<file path="src/rtl/sd_gather.sv">
// sd_gather: collects one result word per masked lane after a control token and emits them as one item.
// Optional build macro SD_GATHER_TIMEOUT_EN closes an incomplete collection after `timeout` COLLECT cycles.
module sd_gather #(
    parameter int inputs  = 2,
    parameter int width   = 32,
    parameter int timeout = 1024
) (
    input  logic                      clk,
    input  logic                      reset,
    input  logic                      m_srdy,
    output logic                      m_drdy,
    input  logic [inputs-1:0]         m_mask,
    input  logic [inputs-1:0]         c_srdy,
    output logic [inputs-1:0]         c_drdy,
    input  logic [inputs*width-1:0]   c_data,
    output logic                      p_srdy,
    input  logic                      p_drdy,
    output logic [inputs*width-1:0]   p_data,
    output logic [inputs-1:0]         p_vld,
    output logic                      p_err
);

    typedef enum logic [1:0] {
        IDLE    = 2'd0,
        COLLECT = 2'd1,
        OUTPUT  = 2'd2
    } state_t;

    // Elaboration-time guards on the configuration.
    if (inputs < 1) begin : g_bad_inputs
        $error("sd_gather: inputs must be at least 1");
    end
    if (timeout < 2) begin : g_bad_timeout
        $error("sd_gather: timeout must be at least 2");
    end

    state_t                    state_q;
    logic [inputs-1:0]         mask_q;
    logic [inputs-1:0]         got_q;
    logic [inputs*width-1:0]   p_data_q;
    logic [inputs*width-1:0]   p_data_d;
    logic [inputs-1:0]         p_vld_q;
    logic                      p_srdy_q;

    logic [inputs-1:0]         xfer;
    logic [inputs-1:0]         got_all;
    logic                      done;
    logic                      timed_out;

    assign m_drdy  = (state_q == IDLE);
    // Ready per lane depends only on state, never on c_srdy, so upstream can wait on it.
    assign c_drdy  = (state_q == COLLECT) ? (mask_q & ~got_q) : '0;
    assign xfer    = c_srdy & c_drdy;
    assign got_all = got_q | xfer;
    assign done    = (got_all == mask_q);

    assign p_srdy  = p_srdy_q;
    assign p_data  = p_data_q;
    assign p_vld   = p_vld_q;

    always_comb begin
        p_data_d = p_data_q;
        if (state_q == IDLE && m_srdy) begin
            p_data_d = '0;
        end else if (state_q == COLLECT) begin
            for (int i = 0; i < inputs; i++) begin
                if (xfer[i]) begin
                    p_data_d[i*width +: width] = c_data[i*width +: width];
                end
            end
        end
    end

`ifdef SD_GATHER_TIMEOUT_EN
    localparam int CW = $clog2(timeout) + 1;

    logic [CW-1:0] cnt_q;
    logic          p_err_q;

    // Completion wins over expiry when both land in the same cycle.
    assign timed_out = (cnt_q == CW'(timeout - 1)) && !done;
    assign p_err     = p_err_q;

    always_ff @(posedge clk or posedge reset) begin
        if (reset) begin
            cnt_q <= '0;
        end else if (state_q == COLLECT) begin
            cnt_q <= cnt_q + CW'(1);
        end else begin
            cnt_q <= '0;
        end
    end
`else
    assign timed_out = 1'b0;
    assign p_err     = 1'b0;
`endif

    always_ff @(posedge clk or posedge reset) begin
        if (reset) begin
            state_q  <= IDLE;
            mask_q   <= '0;
            got_q    <= '0;
            p_srdy_q <= 1'b0;
            p_vld_q  <= '0;
            p_data_q <= '0;
`ifdef SD_GATHER_TIMEOUT_EN
            p_err_q  <= 1'b0;
`endif
        end else begin
            p_data_q <= p_data_d;
            case (state_q)
                IDLE: begin
                    if (m_srdy) begin
                        // An all-zero mask is shorthand for every lane.
                        mask_q  <= (m_mask == '0) ? '1 : m_mask;
                        got_q   <= '0;
                        state_q <= COLLECT;
                    end
                end
                COLLECT: begin
                    got_q <= got_all;
                    if (done) begin
                        state_q  <= OUTPUT;
                        p_srdy_q <= 1'b1;
                        p_vld_q  <= mask_q;
`ifdef SD_GATHER_TIMEOUT_EN
                        p_err_q  <= 1'b0;
`endif
                    end else if (timed_out) begin
                        state_q  <= OUTPUT;
                        p_srdy_q <= 1'b1;
                        p_vld_q  <= got_all;
`ifdef SD_GATHER_TIMEOUT_EN
                        p_err_q  <= 1'b1;
`endif
                    end
                end
                OUTPUT: begin
                    if (p_drdy) begin
                        state_q  <= IDLE;
                        p_srdy_q <= 1'b0;
                        p_vld_q  <= '0;
                    end
                end
                default: begin
                    state_q  <= IDLE;
                    p_srdy_q <= 1'b0;
                    p_vld_q  <= '0;
                end
            endcase
        end
    end

endmodule

</file>
<file path="config.mk">
export PLATFORM = ihp-sg13g2
export DESIGN_NAME = sd_gather
export DESIGN_NICKNAME = d
export VERILOG_FILES = /design/src/rtl/sd_gather.sv
export SDC_FILE = /design/constraint.sdc
export NUM_CORES = 1
export LEC_CHECK = 0
export ABC_CLOCK_PERIOD_IN_PS = 3100
export BUFFER_PORTS_ARGS = -buffer_cell sg13g2_buf_2
export CORE_UTILIZATION = 53
export DETAILED_ROUTE_END_ITERATION = 7
export MAX_ROUTING_LAYER = Metal4
export PLACE_DENSITY_LB_ADDON = 0.3
export SETUP_SLACK_MARGIN = 0.3
export SLEW_MARGIN = 10
export SYNTH_ARGS = -nofsm -noshare
export SYNTH_HDL_FRONTEND = slang
export SYNTH_SLANG_ARGS = --single-unit
</file>
<file path="constraint.sdc">
create_clock -name clk -period 3.1 [get_ports clk]
set_clock_uncertainty 0.2 [all_clocks]
set_input_delay 0.465 -clock clk [delete_from_list [all_inputs] [get_ports clk]]
set_output_delay 0.465 -clock clk [all_outputs]
set_load 0.01 [all_outputs]
</file>
Word level (Yosys, flattened, before mapping) --
Cells that the tools add are included.
Storage, ports and cells: flip-flop bits (word level) 73, input bits 72, output and inout port bits 71, logic and storage cells 48
Operators by class: eq/ne operators 6, muxes and demuxes 17, bitwise operators 5, reduce and logical (&&, ||, !) cells 13
Operators by type and width (count):
- two-way mux 64 bit | 2
- two-way mux 32 bit | 2
- two-way mux 2 bit | 7
- case mux 2 bit (3 select lines) | 2
- AND reduction 2 bit | 4
- nonzero test 2 bit | 4
- != test 2 bit, second input constant | 3
- AND reduction 3 bit | 2
- AND 2 bit | 2
- logical NOT 2 bit | 2
- case mux 2 bit (2 select lines) | 1
- case mux 1 bit (3 select lines) | 1
- equality test 2 x 1 -> 1 bit, second input constant | 1
- equality test 2 bit | 1
- equality test 2 bit, second input constant | 1
- two-way mux 1 bit | 2
- inverter 2 bit | 1
- bitwise OR 2 bit | 1
- logical AND 1 bit | 1
- inverter 1 bit | 1

Depth between registers and ports, before layout --
Gate-level depths: netlist of the first run.
depth after elaboration 8, mapped depth 6, depth with buffers taken out 4

Least setup slack after synthesis of the first run --
Ideal clock, no wire load.
path type input -> register, from input m_srdy, to register p_data_q[29], in the netlist p_data[29], arrival 0.910 ns, data required time 2.773 ns, setup slack 1.863 ns, stages 5, path buffers 2, cells stage by stage nand2_1 > buf_1 > buf_1 > nand2_1 > o21ai_1
Between the ends: word-level cells in the longest chain between the ends 3
Ends and longest elaborated chain:
- start, declared | line 10 | input logic m_srdy,
- logical AND 1 bit * | line 63 | if (state_q == IDLE && m_srdy) begin
- nonzero test 2 bit (no source line)
- AND reduction 2 bit (no source line)
- end signal, assigned | line 110 | p_data_q <= p_data_d;
- end, declared | line 40 | logic [inputs*width-1:0] p_data_q;
Every way passes the cells marked *; elsewhere a longest branch is shown, timed or not. A chain may end at the register's enable or synchronous reset.

Worst setup path in the final report of the first run --
from register state_q[0], to register p_data_q[54], in the netlist p_data[54]
Between the ends: word-level cells in the longest chain between the ends 5
Ends and longest elaborated chain:
- start, declared | line 37 | state_t state_q;
- start signal, assigned | line 100 | state_q <= IDLE;
- start signal, assigned | line 117 | state_q <= COLLECT;
- start signal, assigned | line 123 | state_q <= OUTPUT;
- equality test 2 x 1 -> 1 bit | line 52, 65
- two-way mux 2 bit | line 52 | assign c_drdy = (state_q == COLLECT) ? (mask_q & ~got_q) : '0;
- AND 2 bit | line 53 | assign xfer = c_srdy & c_drdy;
- nonzero test 2 bit (no source line)
- AND reduction 2 bit (no source line)
Parallel ways exist; a longest one is shown, timed or not.

==> results.py, run 1 <==
metrics = {
    "logic_synthesis": {
        "synthCells": 335,
        "synthesis.nets": 407,
        "ys_warn_count": 1,
        "synth_seq_area_share_pct": 60.7,
        "ys_ff_latch": 73,
        "synth_cell_types": 20,
        "syn-cell-area_um2": 5890,
        "syn_avg_cell_area_um2": 17.6,
    },
    "floorplanning": {
        "die_w_um": 140,
        "nWellTaps": 0,
        "die_y_um": 140,
        "start_util_pct": 54.9,
        "io_pins": 143,
        "die_area_um2": 19700,
        "core-area_um2": 10700,
        "rows": 27,
    },
    "placement": {
        "placed_cell_area_um2": 7090,
        "pre_cts_slack_ns": 1.33,
        "place.gp.congestion": 0.692,
        "numPortBuffers": 141,
        "dp_hpwl_um": 10200,
    },
    "worst_setup_path": {
        "reg2reg_depth": 7,
        "start_kind": "register",
        "worstPathMaxFanout": 8,
        "crit_required_ns": 3.10,
        "path_class": "reg -> reg",
        "slowest_delay_ns": 0.26,
        "critPathSlowestCell": "and4_1",
        "end_kind": "register",
        "cpMostUsedCell": "buf_1",
        "worstPathArrival_ns": 1.72,
        "crit_chain": "nor2b_2, and4_1, buf_1, buf_1, buf_1, nand2_1, o21ai_1",
    },
    "final_layout": {
        "final_area_um2": 7520,
        "antenna_cells": 0,
        "final_nets": 584,
        "multi_input_area_um2": 1920,
        "drive_gt1_share_pct": 30.9,
        "fillers": 528,
        "area_growth_pct": 27.8,
        "seqCellArea_um2": 3580,
    },
    "clock_network": {
        "ctsHtreeMaxLevel": 4,
        "cts_setup_buffers": 0,
        "clockBufferDepth": 2,
        "clock_latency_ns": 0.33,
        "numCtsBuffers": 17,
        "holdBufCountCts": 0,
        "clkTransAtPathRegs_ns": 0.03,
        "cts_tree": "built",
        "root_buffer": "buf_4",
        "cts_resized": 0,
        "cts_sinks": 73,
    },
    "sta": {
        "setup_tns_ns": 0,
        "hold_viol": 0,
        "rsz0062_at_grt": "false",
        "clock.fmax_mhz": 580,
        "finalMaxSlewViolations": 0,
        "drv_fanout": 1,
        "relSlewSlack_pct": 90.8,
        "period_share_pct": 55.6,
        "finalSetupViolCount": 0,
        "fin_crit_ns": 1.73,
        "setup_slack_ns": 1.37,
        "fin_hold_ws_ns": 0.0901,
        "max_slew.worst_pin.slew_ns": 0.230,
    },
    "grt": {
        "grt_pass1_vias": 2879,
        "grt_max_degree": 17,
        "gr-usage-all-layers_pct": 12.1,
        "grt_pass1_wl_um": 18700,
        "grt_overflow": 0,
        "antenna_found_initial": 0,
    },
    "detailed_routing": {
        "top_layer": "Metal4",
        "dr.pass1.iters": 4,
        "wl_um": 12500,
        "wl_per_cell_um": 24.2,
        "drc": 0,
        "num_vias": 2814,
        "viasPerCell": 5.44,
        "wirelength_metal2_um": 6710,
        "ant_nets": 0,
        "drt_iter0_drc": 169,
        "wl_metal4_um": 304,
        "wl_metal3_um": 5510,
    },
    "worst_hold_path": {
        "whs_path_depth": 3,
        "hp-class": "in -> reg",
    },
    "status": {
        "status": "complete, but fails checks",
        "violations": "max-fanout violations",
    },
    "power_and_ir_drop": {
        "p_total_uw": 3390,
        "power_density_nw_per_um2": 450,
        "vdd_ir_drop_max_v": 0.00670,
        "leakage_uw": 0.248,
    },
    "flow_run": {
        "drv_cap": 0,
    },
}
==> final cells by class <==
cell class,count,area share (%)
clock buffer,17,5.21
sequential,73,47.5
tie,1,0.0965
multi-input combinational,234,25.5
timing repair buffer,181,20.9
clock inverter,7,0.506
inverter,4,0.289
==> report_power, final <==
part	internal (uW)	switching [uW]
Sequential	1800	139
Clock	395	243
Combinational	358	450
Total	2560	832
==> state kept, by name, summed over array words and instances, names as in the netlist <==
register and cells:
mask_q 2, p_srdy 1, got_q 2, p_vld 2, p_data 64, state_q 2
==> per-stage QoR <==
stage,utilization [%],instances
after floorplan,-,335
after global placement,66.1,493
after detailed placement,66.1,493
after CTS,70.1,517
after global routing,70.1,517
final,70.1,517
==> routing by layer <==
metal	up-vias	track usage [%]
Metal3	53	13.3
Metal4	0	0
Metal5	-	-
Metal2	1248	22.7
Metal1	1513	-
==> cell usage after synthesis <==
master,instances,area share (%)
a21o_1,3,0.65
a21oi_1,2,0.31
and3_1,2,0.43
and4_1,2,0.49
buf_1,9,1.1
buf_2,2,0.31
buf_8,12,4.8
dfrbpq_1,73,61
inv_1,4,0.37
mux2_1,1,0.31
nand2_1,135,17
nand2b_1,3,0.46
nand3_1,3,0.46
nand4_1,2,0.37
nor2_1,3,0.37
nor2b_1,5,0.77
nor2b_2,1,0.22
nor3_1,1,0.15
o21ai_1,71,11
tielo,1,0.12
==> critical path: cells and delay by family, from the launching register on <==
| family | cells | cell delay [ns] |
|---|---|---|
| simple gates | 3 | 0.57 |
| buf+inv | 3 | 0.55 |
| flops | 1 | 0.21 |
| compound gates | 1 | 0.05 |
==> worst paths after layout <==
kind                       startpoint    endpoint  slack [ns]
min in group asynchronous       reset  p_data[21]        0.19
hold reg to reg            p_data[13]  p_data[13]        0.09
setup / recovery           state_q[0]  p_data[54]        1.37
hold / removal             c_data[15]  p_data[15]        0.09
max in group asynchronous       reset  p_data[37]        1.85
setup reg to reg           state_q[0]  p_data[54]        1.37
==> logic make-up after synthesis <==
logic type,share of synthesized area [%]
simple gates,20.4
compound gates,11.9
flops,60.7
buf+inv,6.59
mux,0.308
other cells,0.123
==> layout by cell type, fill, tap and decap left out, drive strengths merged <==
| cell | count |
|---|---|
| nor3 | 1 |
| and3 | 2 |
| nand2 | 135 |
| a21oi | 2 |
| nand2b | 3 |
| o21ai | 71 |
| nand4 | 2 |
| inv | 11 |
| dfrbpq | 73 |
| and4 | 2 |
| nor2b | 6 |
| a21o | 3 |
| mux2 | 1 |
| buf | 198 |
| nand3 | 3 |
| nor2 | 3 |
| tielo | 1 |
No activity file was read; power rests on OpenSTA's default activity.
==> run 2, diff against run 1 <==
--- a/config.mk
+++ b/config.mk
@@ -5,9 +5,9 @@
 export SDC_FILE = /design/constraint.sdc
 export NUM_CORES = 1
 export LEC_CHECK = 0
-export ABC_CLOCK_PERIOD_IN_PS = 3100
+export ABC_CLOCK_PERIOD_IN_PS = 1570
 export BUFFER_PORTS_ARGS = -buffer_cell sg13g2_buf_2
-export CORE_UTILIZATION = 53
+export CORE_UTILIZATION = 45
 export DETAILED_ROUTE_END_ITERATION = 7
 export MAX_ROUTING_LAYER = Metal4
 export PLACE_DENSITY_LB_ADDON = 0.3
==> constraint.sdc (replaced) <==
create_clock -name clk -period 1.57 [get_ports clk]
set_clock_uncertainty 0.2 [all_clocks]
set_input_delay 0.2355 -clock clk [delete_from_list [all_inputs] [get_ports clk]]
set_output_delay 0.2355 -clock clk [all_outputs]
set_load 0.01 [all_outputs]
==> results.py, run 2 (synthesis gave the netlist of run 1 again) <==
metrics = {
    "sta": {
        "clock.fmax_mhz": 725,
        "finalSetupViolCount": 0,
        "relSlewSlack_pct": 90.7,
        "fin_hold_ws_ns": 0.0932,
        "setup_tns_ns": 0,
        "fin_crit_ns": 1.38,
        "period_share_pct": 87.9,
        "rsz0062_at_grt": "true",
        "max_slew.worst_pin.slew_ns": 0.233,
        "hold_viol": 0,
        "setup_slack_ns": 0.190,
        "drv_fanout": 1,
        "finalMaxSlewViolations": 0,
    },
    "clock_network": {
        "numCtsBuffers": 17,
        "cts_sinks": 73,
        "ctsHtreeMaxLevel": 4,
        "cts_tree": "built",
        "clockBufferDepth": 2,
        "clock_latency_ns": 0.33,
        "root_buffer": "buf_4",
        "clkTransAtPathRegs_ns": 0.03,
    },
    "final_layout": {
        "layout.cells.non_filler": 608,
        "seqCellArea_um2": 3580,
        "multi_input_area_um2": 1990,
        "final_common_cell": "buf_2",
        "fillers": 508,
        "largest_register_ffs": 64,
        "final_nets": 675,
        "final_cell_mix": "buf_2, nand2_1, o21ai_1, dfrbpq_1, dlygate4sd3_1",
        "drive_gt1_share_pct": 35.7,
        "antenna_cells": 0,
        "area_growth_pct": 57.5,
    },
    "worst_setup_path": {
        "crit_chain": "nor2b_2, buf_1, and4_2, buf_2, buf_8, buf_16, nand2_2, o21ai_1",
        "end_kind": "register",
        "slowest_delay_ns": 0.24,
        "crit_required_ns": 1.56,
        "critPathSlowestCell": "and4_2",
        "worstPathMaxFanout": 8,
        "crit_buf_inv": 4,
        "start_kind": "register",
        "worstPathArrival_ns": 1.37,
        "path_class": "reg -> reg",
        "critical_path.top_delay_family": "simple AND/OR/NAND/NOR gates",
    },
    "grt": {
        "grt_pass1_vias": 3308,
        "antenna_found_initial": 0,
        "grt_pass1_wl_um": 22900,
        "gr-usage-all-layers_pct": 12.9,
        "grt_max_degree": 17,
        "grt_overflow": 0,
    },
    "floorplanning": {
        "die_w_um": 149,
        "io_pins": 143,
        "die_y_um": 149,
        "die_area_um2": 22300,
        "core-area_um2": 12500,
        "nWellTaps": 0,
        "rows": 29,
        "start_util_pct": 47.2,
    },
    "power_and_ir_drop": {
        "power_density_nw_per_um2": 771,
        "vdd_ir_drop_max_v": 0.0148,
        "leakage_uw": 0.296,
    },
    "detailed_routing": {
        "num_vias": 3297,
        "wl_metal3_um": 6220,
        "dr.pass1.iters": 4,
        "drt_iter0_drc": 227,
        "viasPerCell": 5.42,
        "wl_metal4_um": 407,
        "drc": 0,
        "ant_nets": 0,
        "wl_um": 15900,
        "wirelength_metal2_um": 9260,
        "wl_per_cell_um": 26.1,
    },
    "flow_run": {
        "drv_cap": 0,
    },
    "placement": {
        "dp_hpwl_um": 10600,
        "numPortBuffers": 141,
        "place.gp.congestion": 0.676,
        "pre_cts_slack_ns": 0.125,
        "placedCellCount": 504,
    },
    "status": {
        "violations": "max-fanout violations",
        "status": "complete, but fails checks",
    },
    "worst_hold_path": {
        "hp-class": "reg -> reg",
    },
}
==> run 2: what timing repair did <==
action / 4_1_cts / 5_1_grt
pin swaps: 3 / 12
hold buffers: 70 / 0
endpoints found under the hold margin: 75 / 0
endpoints found under the setup margin: 66 / 64
setup buffers: 6 / 4
resized for setup: 7 / 52
==> run 2: path summary, 6_finish.rpt <==
kind | from | endpoint | slack, ns | cells past startpoint
min in group asynchronous | reset | p_data[60] | 0.35 | 3
setup / recovery | state_q[0] | p_data[7] | 0.19 | 8
hold reg to reg | p_data[6] | p_data[6] | 0.09 | 2
max in group asynchronous | reset | p_data[32] | 0.38 | 5
hold / removal | p_data[6] | p_data[6] | 0.09 | 2
setup reg to reg | state_q[0] | p_data[7] | 0.19 | 8
==> run 2: where the power goes <==
group          total (uW)  switching (uW)  internal, uW
Sequential           3850             287          3570
Clock                1280             497           780
Combinational        2020            1020          1000
==> run 2: stage by stage <==
| stage | util, % | instance area (um^2) | total power, uW |
|---|---|---|---|
| final | 74.4 | 9280 | 7150 |
| after global routing | 74.4 | 9280 | 7490 |
| after CTS | 71.4 | 8910 | 6970 |
| after detailed placement | 58.3 | 7280 | 5540 |
| after global placement | 58.3 | 7280 | 5490 |
| after floorplan | - | 5890 | 4700 |
==> run 2: area by class of cell <==
class                      count  area share, %
clock buffer                  17           4.23
tie                            1         0.0782
timing repair buffer         272           35.0
inverter                       4          0.293
multi-input combinational    234           21.4
sequential                    73           38.6
clock inverter                 7          0.411
==> run 2: per-layer routing <==
| metal | track usage [%] | part of all wire, % |
|---|---|---|
| Metal4 | 0 | 2.6 |
| Metal2 | 25.5 | 58 |
| Metal3 | 13.2 | 39 |
| Metal5 | - | 0 |
==> run 2: worst register-to-register path, stage by stage (launching register included) <==
cell      delay (ns)
dfrbpq_2        0.18
nor2b_2         0.14
buf_1           0.10
and4_2          0.24
buf_2           0.12
buf_8           0.09
buf_16          0.08
nand2_2         0.05
o21ai_1         0.05
==> run 3, diff against run 2 <==
--- a/config.mk
+++ b/config.mk
@@ -5,9 +5,11 @@
 export SDC_FILE = /design/constraint.sdc
 export NUM_CORES = 1
 export LEC_CHECK = 0
-export ABC_CLOCK_PERIOD_IN_PS = 1570
+export ABC_CLOCK_PERIOD_IN_PS = 1520
 export BUFFER_PORTS_ARGS = -buffer_cell sg13g2_buf_2
-export CORE_UTILIZATION = 45
+export CELL_PAD_IN_SITES_DETAIL_PLACEMENT = 1
+export CELL_PAD_IN_SITES_GLOBAL_PLACEMENT = 2
+export CORE_UTILIZATION = 31
 export DETAILED_ROUTE_END_ITERATION = 7
 export MAX_ROUTING_LAYER = Metal4
 export PLACE_DENSITY_LB_ADDON = 0.3
==> constraint.sdc (replaced) <==
create_clock -name clk -period 1.52 [get_ports clk]
set_clock_uncertainty 0.2 [all_clocks]
set_input_delay 0.228 -clock clk [delete_from_list [all_inputs] [get_ports clk]]
set_output_delay 0.228 -clock clk [all_outputs]
set_load 0.01 [all_outputs]
==> results.py, run 3 (synthesis gave the netlist of run 1 again) <==
metrics = {
    "status": {
        "status": "complete, but fails checks",
        "violations": "max-fanout violations",
    },
    "final_layout": {
        "final_cell_mix": "buf_2, nand2_1, o21ai_1, dfrbpq_1, dlygate4sd3_1",
        "area_growth_pct": 55.3,
        "multi_input_area_um2": 1930,
        "final_nets": 681,
        "antenna_cells": 0,
        "largest_register_ffs": 64,
        "drive_gt1_share_pct": 32.2,
        "final_common_cell": "buf_2",
        "fillers": 1269,
        "seqCellArea_um2": 3580,
    },
    "power_and_ir_drop": {
        "comb_power_share_pct": 27.7,
        "p_total_uw": 7350,
        "netSwitchingFraction_pct": 24.9,
        "internal_power_uw": 5520,
        "power_switching_uw": 1830,
        "vdd_ir_drop_max_v": 0.0113,
        "clockPowerShare_pct": 18.2,
        "leakage_uw": 0.616,
        "seq_power_share_pct": 54.0,
        "power_density_nw_per_um2": 804,
    },
    "worst_setup_path": {
        "reg2reg_depth": 7,
        "r2r-end": "p_data[37]",
        "crit_buf_inv": 2,
        "critical_path.top_delay_family": "simple AND/OR/NAND/NOR gates",
        "rr_startpoint": "state_q[0]",
        "worstPathMaxFanout": 3,
        "r2r_slack_ns": 0.16,
        "crit_required_ns": 1.09,
        "crit_chain": "nor2b_2, buf_8, and3_1, buf_2",
        "slowest_delay_ns": 0.18,
        "end_kind": "output pin",
        "worstPathArrival_ns": 0.95,
        "path_class": "reg -> out",
        "critPathSlowestCell": "dfrbpq_2",
        "start_kind": "register",
    },
    "detailed_routing": {
        "num_vias": 3195,
        "drt_iter0_drc": 126,
        "wl_um": 15700,
        "dr.pass1.iters": 5,
        "ant_nets": 0,
        "drc": 0,
        "wl_per_cell_um": 25.6,
        "viasPerCell": 5.20,
    },
    "clock_network": {
        "cts_tree": "built",
        "clockBufferDepth": 2,
        "clock_latency_ns": 0.33,
        "cts_sinks": 73,
        "root_buffer": "buf_4",
        "ctsHtreeMaxLevel": 4,
        "numCtsBuffers": 17,
        "clkTransAtPathRegs_ns": 0.03,
    },
    "floorplanning": {
        "io_pins": 143,
        "die_w_um": 173,
        "rows": 36,
        "die_y_um": 173,
        "die_area_um2": 29900,
        "start_util_pct": 31.5,
        "core-area_um2": 18700,
        "nWellTaps": 0,
    },
    "sta": {
        "hold_viol": 0,
        "drv_fanout": 1,
        "clock.fmax_mhz": 725,
        "finalMaxSlewViolations": 0,
        "period_share_pct": 90.7,
        "setup_tns_ns": 0,
        "fin_crit_ns": 1.38,
        "max_slew.worst_pin.slew_ns": 0.237,
        "finalSetupViolCount": 0,
        "relSlewSlack_pct": 90.5,
        "rsz0062_at_grt": "true",
    },
    "grt": {
        "grt_overflow": 0,
        "grt_pass1_vias": 3620,
        "antenna_found_initial": 0,
        "grt_max_degree": 17,
        "grt_pass1_wl_um": 24500,
        "gr-usage-all-layers_pct": 9.97,
    },
    "flow_run": {
        "drv_cap": 0,
    },
    "worst_hold_path": {
        "whs_path_depth": 3,
        "hp-class": "in -> reg",
        "holdPathEnd": "got_q[1]",
        "hp-start": "c_srdy[1]",
    },
    "placement": {
        "dp_hpwl_um": 11700,
        "numPortBuffers": 141,
        "place.gp.congestion": 0.682,
    },
}
==> run 3: cell types whose count changed in the layout (fill, tap and decap cells not counted) <==
cell	delta
buf_1	+9
nand2_2	-17
buf_4	+11
dlygate4sd3_1	-1
buf_2	-8
buf_8	-1
nand2_1	+17
buf_16	-4
==> run 3: worst register-to-register path: stages, from the launching register on <==
cell and delay [ns]:
dfrbpq_2 0.18, nor2b_2 0.13, buf_1 0.10, and4_2 0.25, buf_8 0.11, buf_2 0.11
nand2_1 0.08, o21ai_1 0.06
==> run 3: layout make-up <==
class	count	area share, %
Tie cell	1	0.0794
Inverter	4	0.298
Sequential cell	73	39.1
Timing Repair Buffer	278	34.7
Clock buffer	17	4.29
Multi-Input combinational cell	234	21.1
Clock inverter	7	0.417
==> run 3: worst max-delay path by stage <==
| stage | to | slack [ns] | start | cells past startpoint |
|---|---|---|---|---|
| 2_1_floorplan | p_data[10] | 0.36 | state_q[0] | 6 |
| 3_3_place_gp | p_data[1] | 0.21 | state_q[0] | 6 |
| 3_5_place_dp | p_data[37] | 0.16 | state_q[0] | 6 |
| 4_1_cts | c_drdy[1] | 0.11 | state_q[0] | 4 |
| 5_1_grt | c_drdy[1] | 0.07 | state_q[0] | 4 |
| 6_report | c_drdy[1] | 0.14 | state_q[0] | 4 |
==> run 3: per-stage QoR <==
step	utilization, %	setup slack [ns]	std cells	area, um^2	hold slack [ns]
floorplan	-	0.363	335	5890	0.0972
global placement	39.3	0.206	507	7340	0.0810
detailed placement	39.3	0.158	507	7340	0.0855
CTS	48.6	0.113	609	9070	0.0281
global route	49.0	0.0676	614	9140	0.0521
finish	49.0	0.141	614	9140	0.0560
==> run 3: power groups by stage <==
stage / logic [uW] / clock network (uW) / registers, uW
6_report: 2040 / 1340 / 3970
5_1_grt: 2260 / 1460 / 4050
4_1_cts: 2010 / 1370 / 3990
3_5_place_dp: 1780 / 0 / 4010
3_3_place_gp: 1760 / 0 / 3990
2_1_floorplan: 785 / 0 / 4070
==> run 3: repair_timing <==
action                                  CTS  global route
setup buffers                             9             5
hold buffers                             69             0
pin swaps                                 2             1
endpoints found under the setup margin   70            71
gates resized for setup                  27             5
hold endpoints to repair                 71             0
==> run 3: metal layers <==
metal   wire, um  track usage [%]
Metal5         0                -
Metal2      8870             18.6
Metal3      6710             11.0
Metal4       122                0
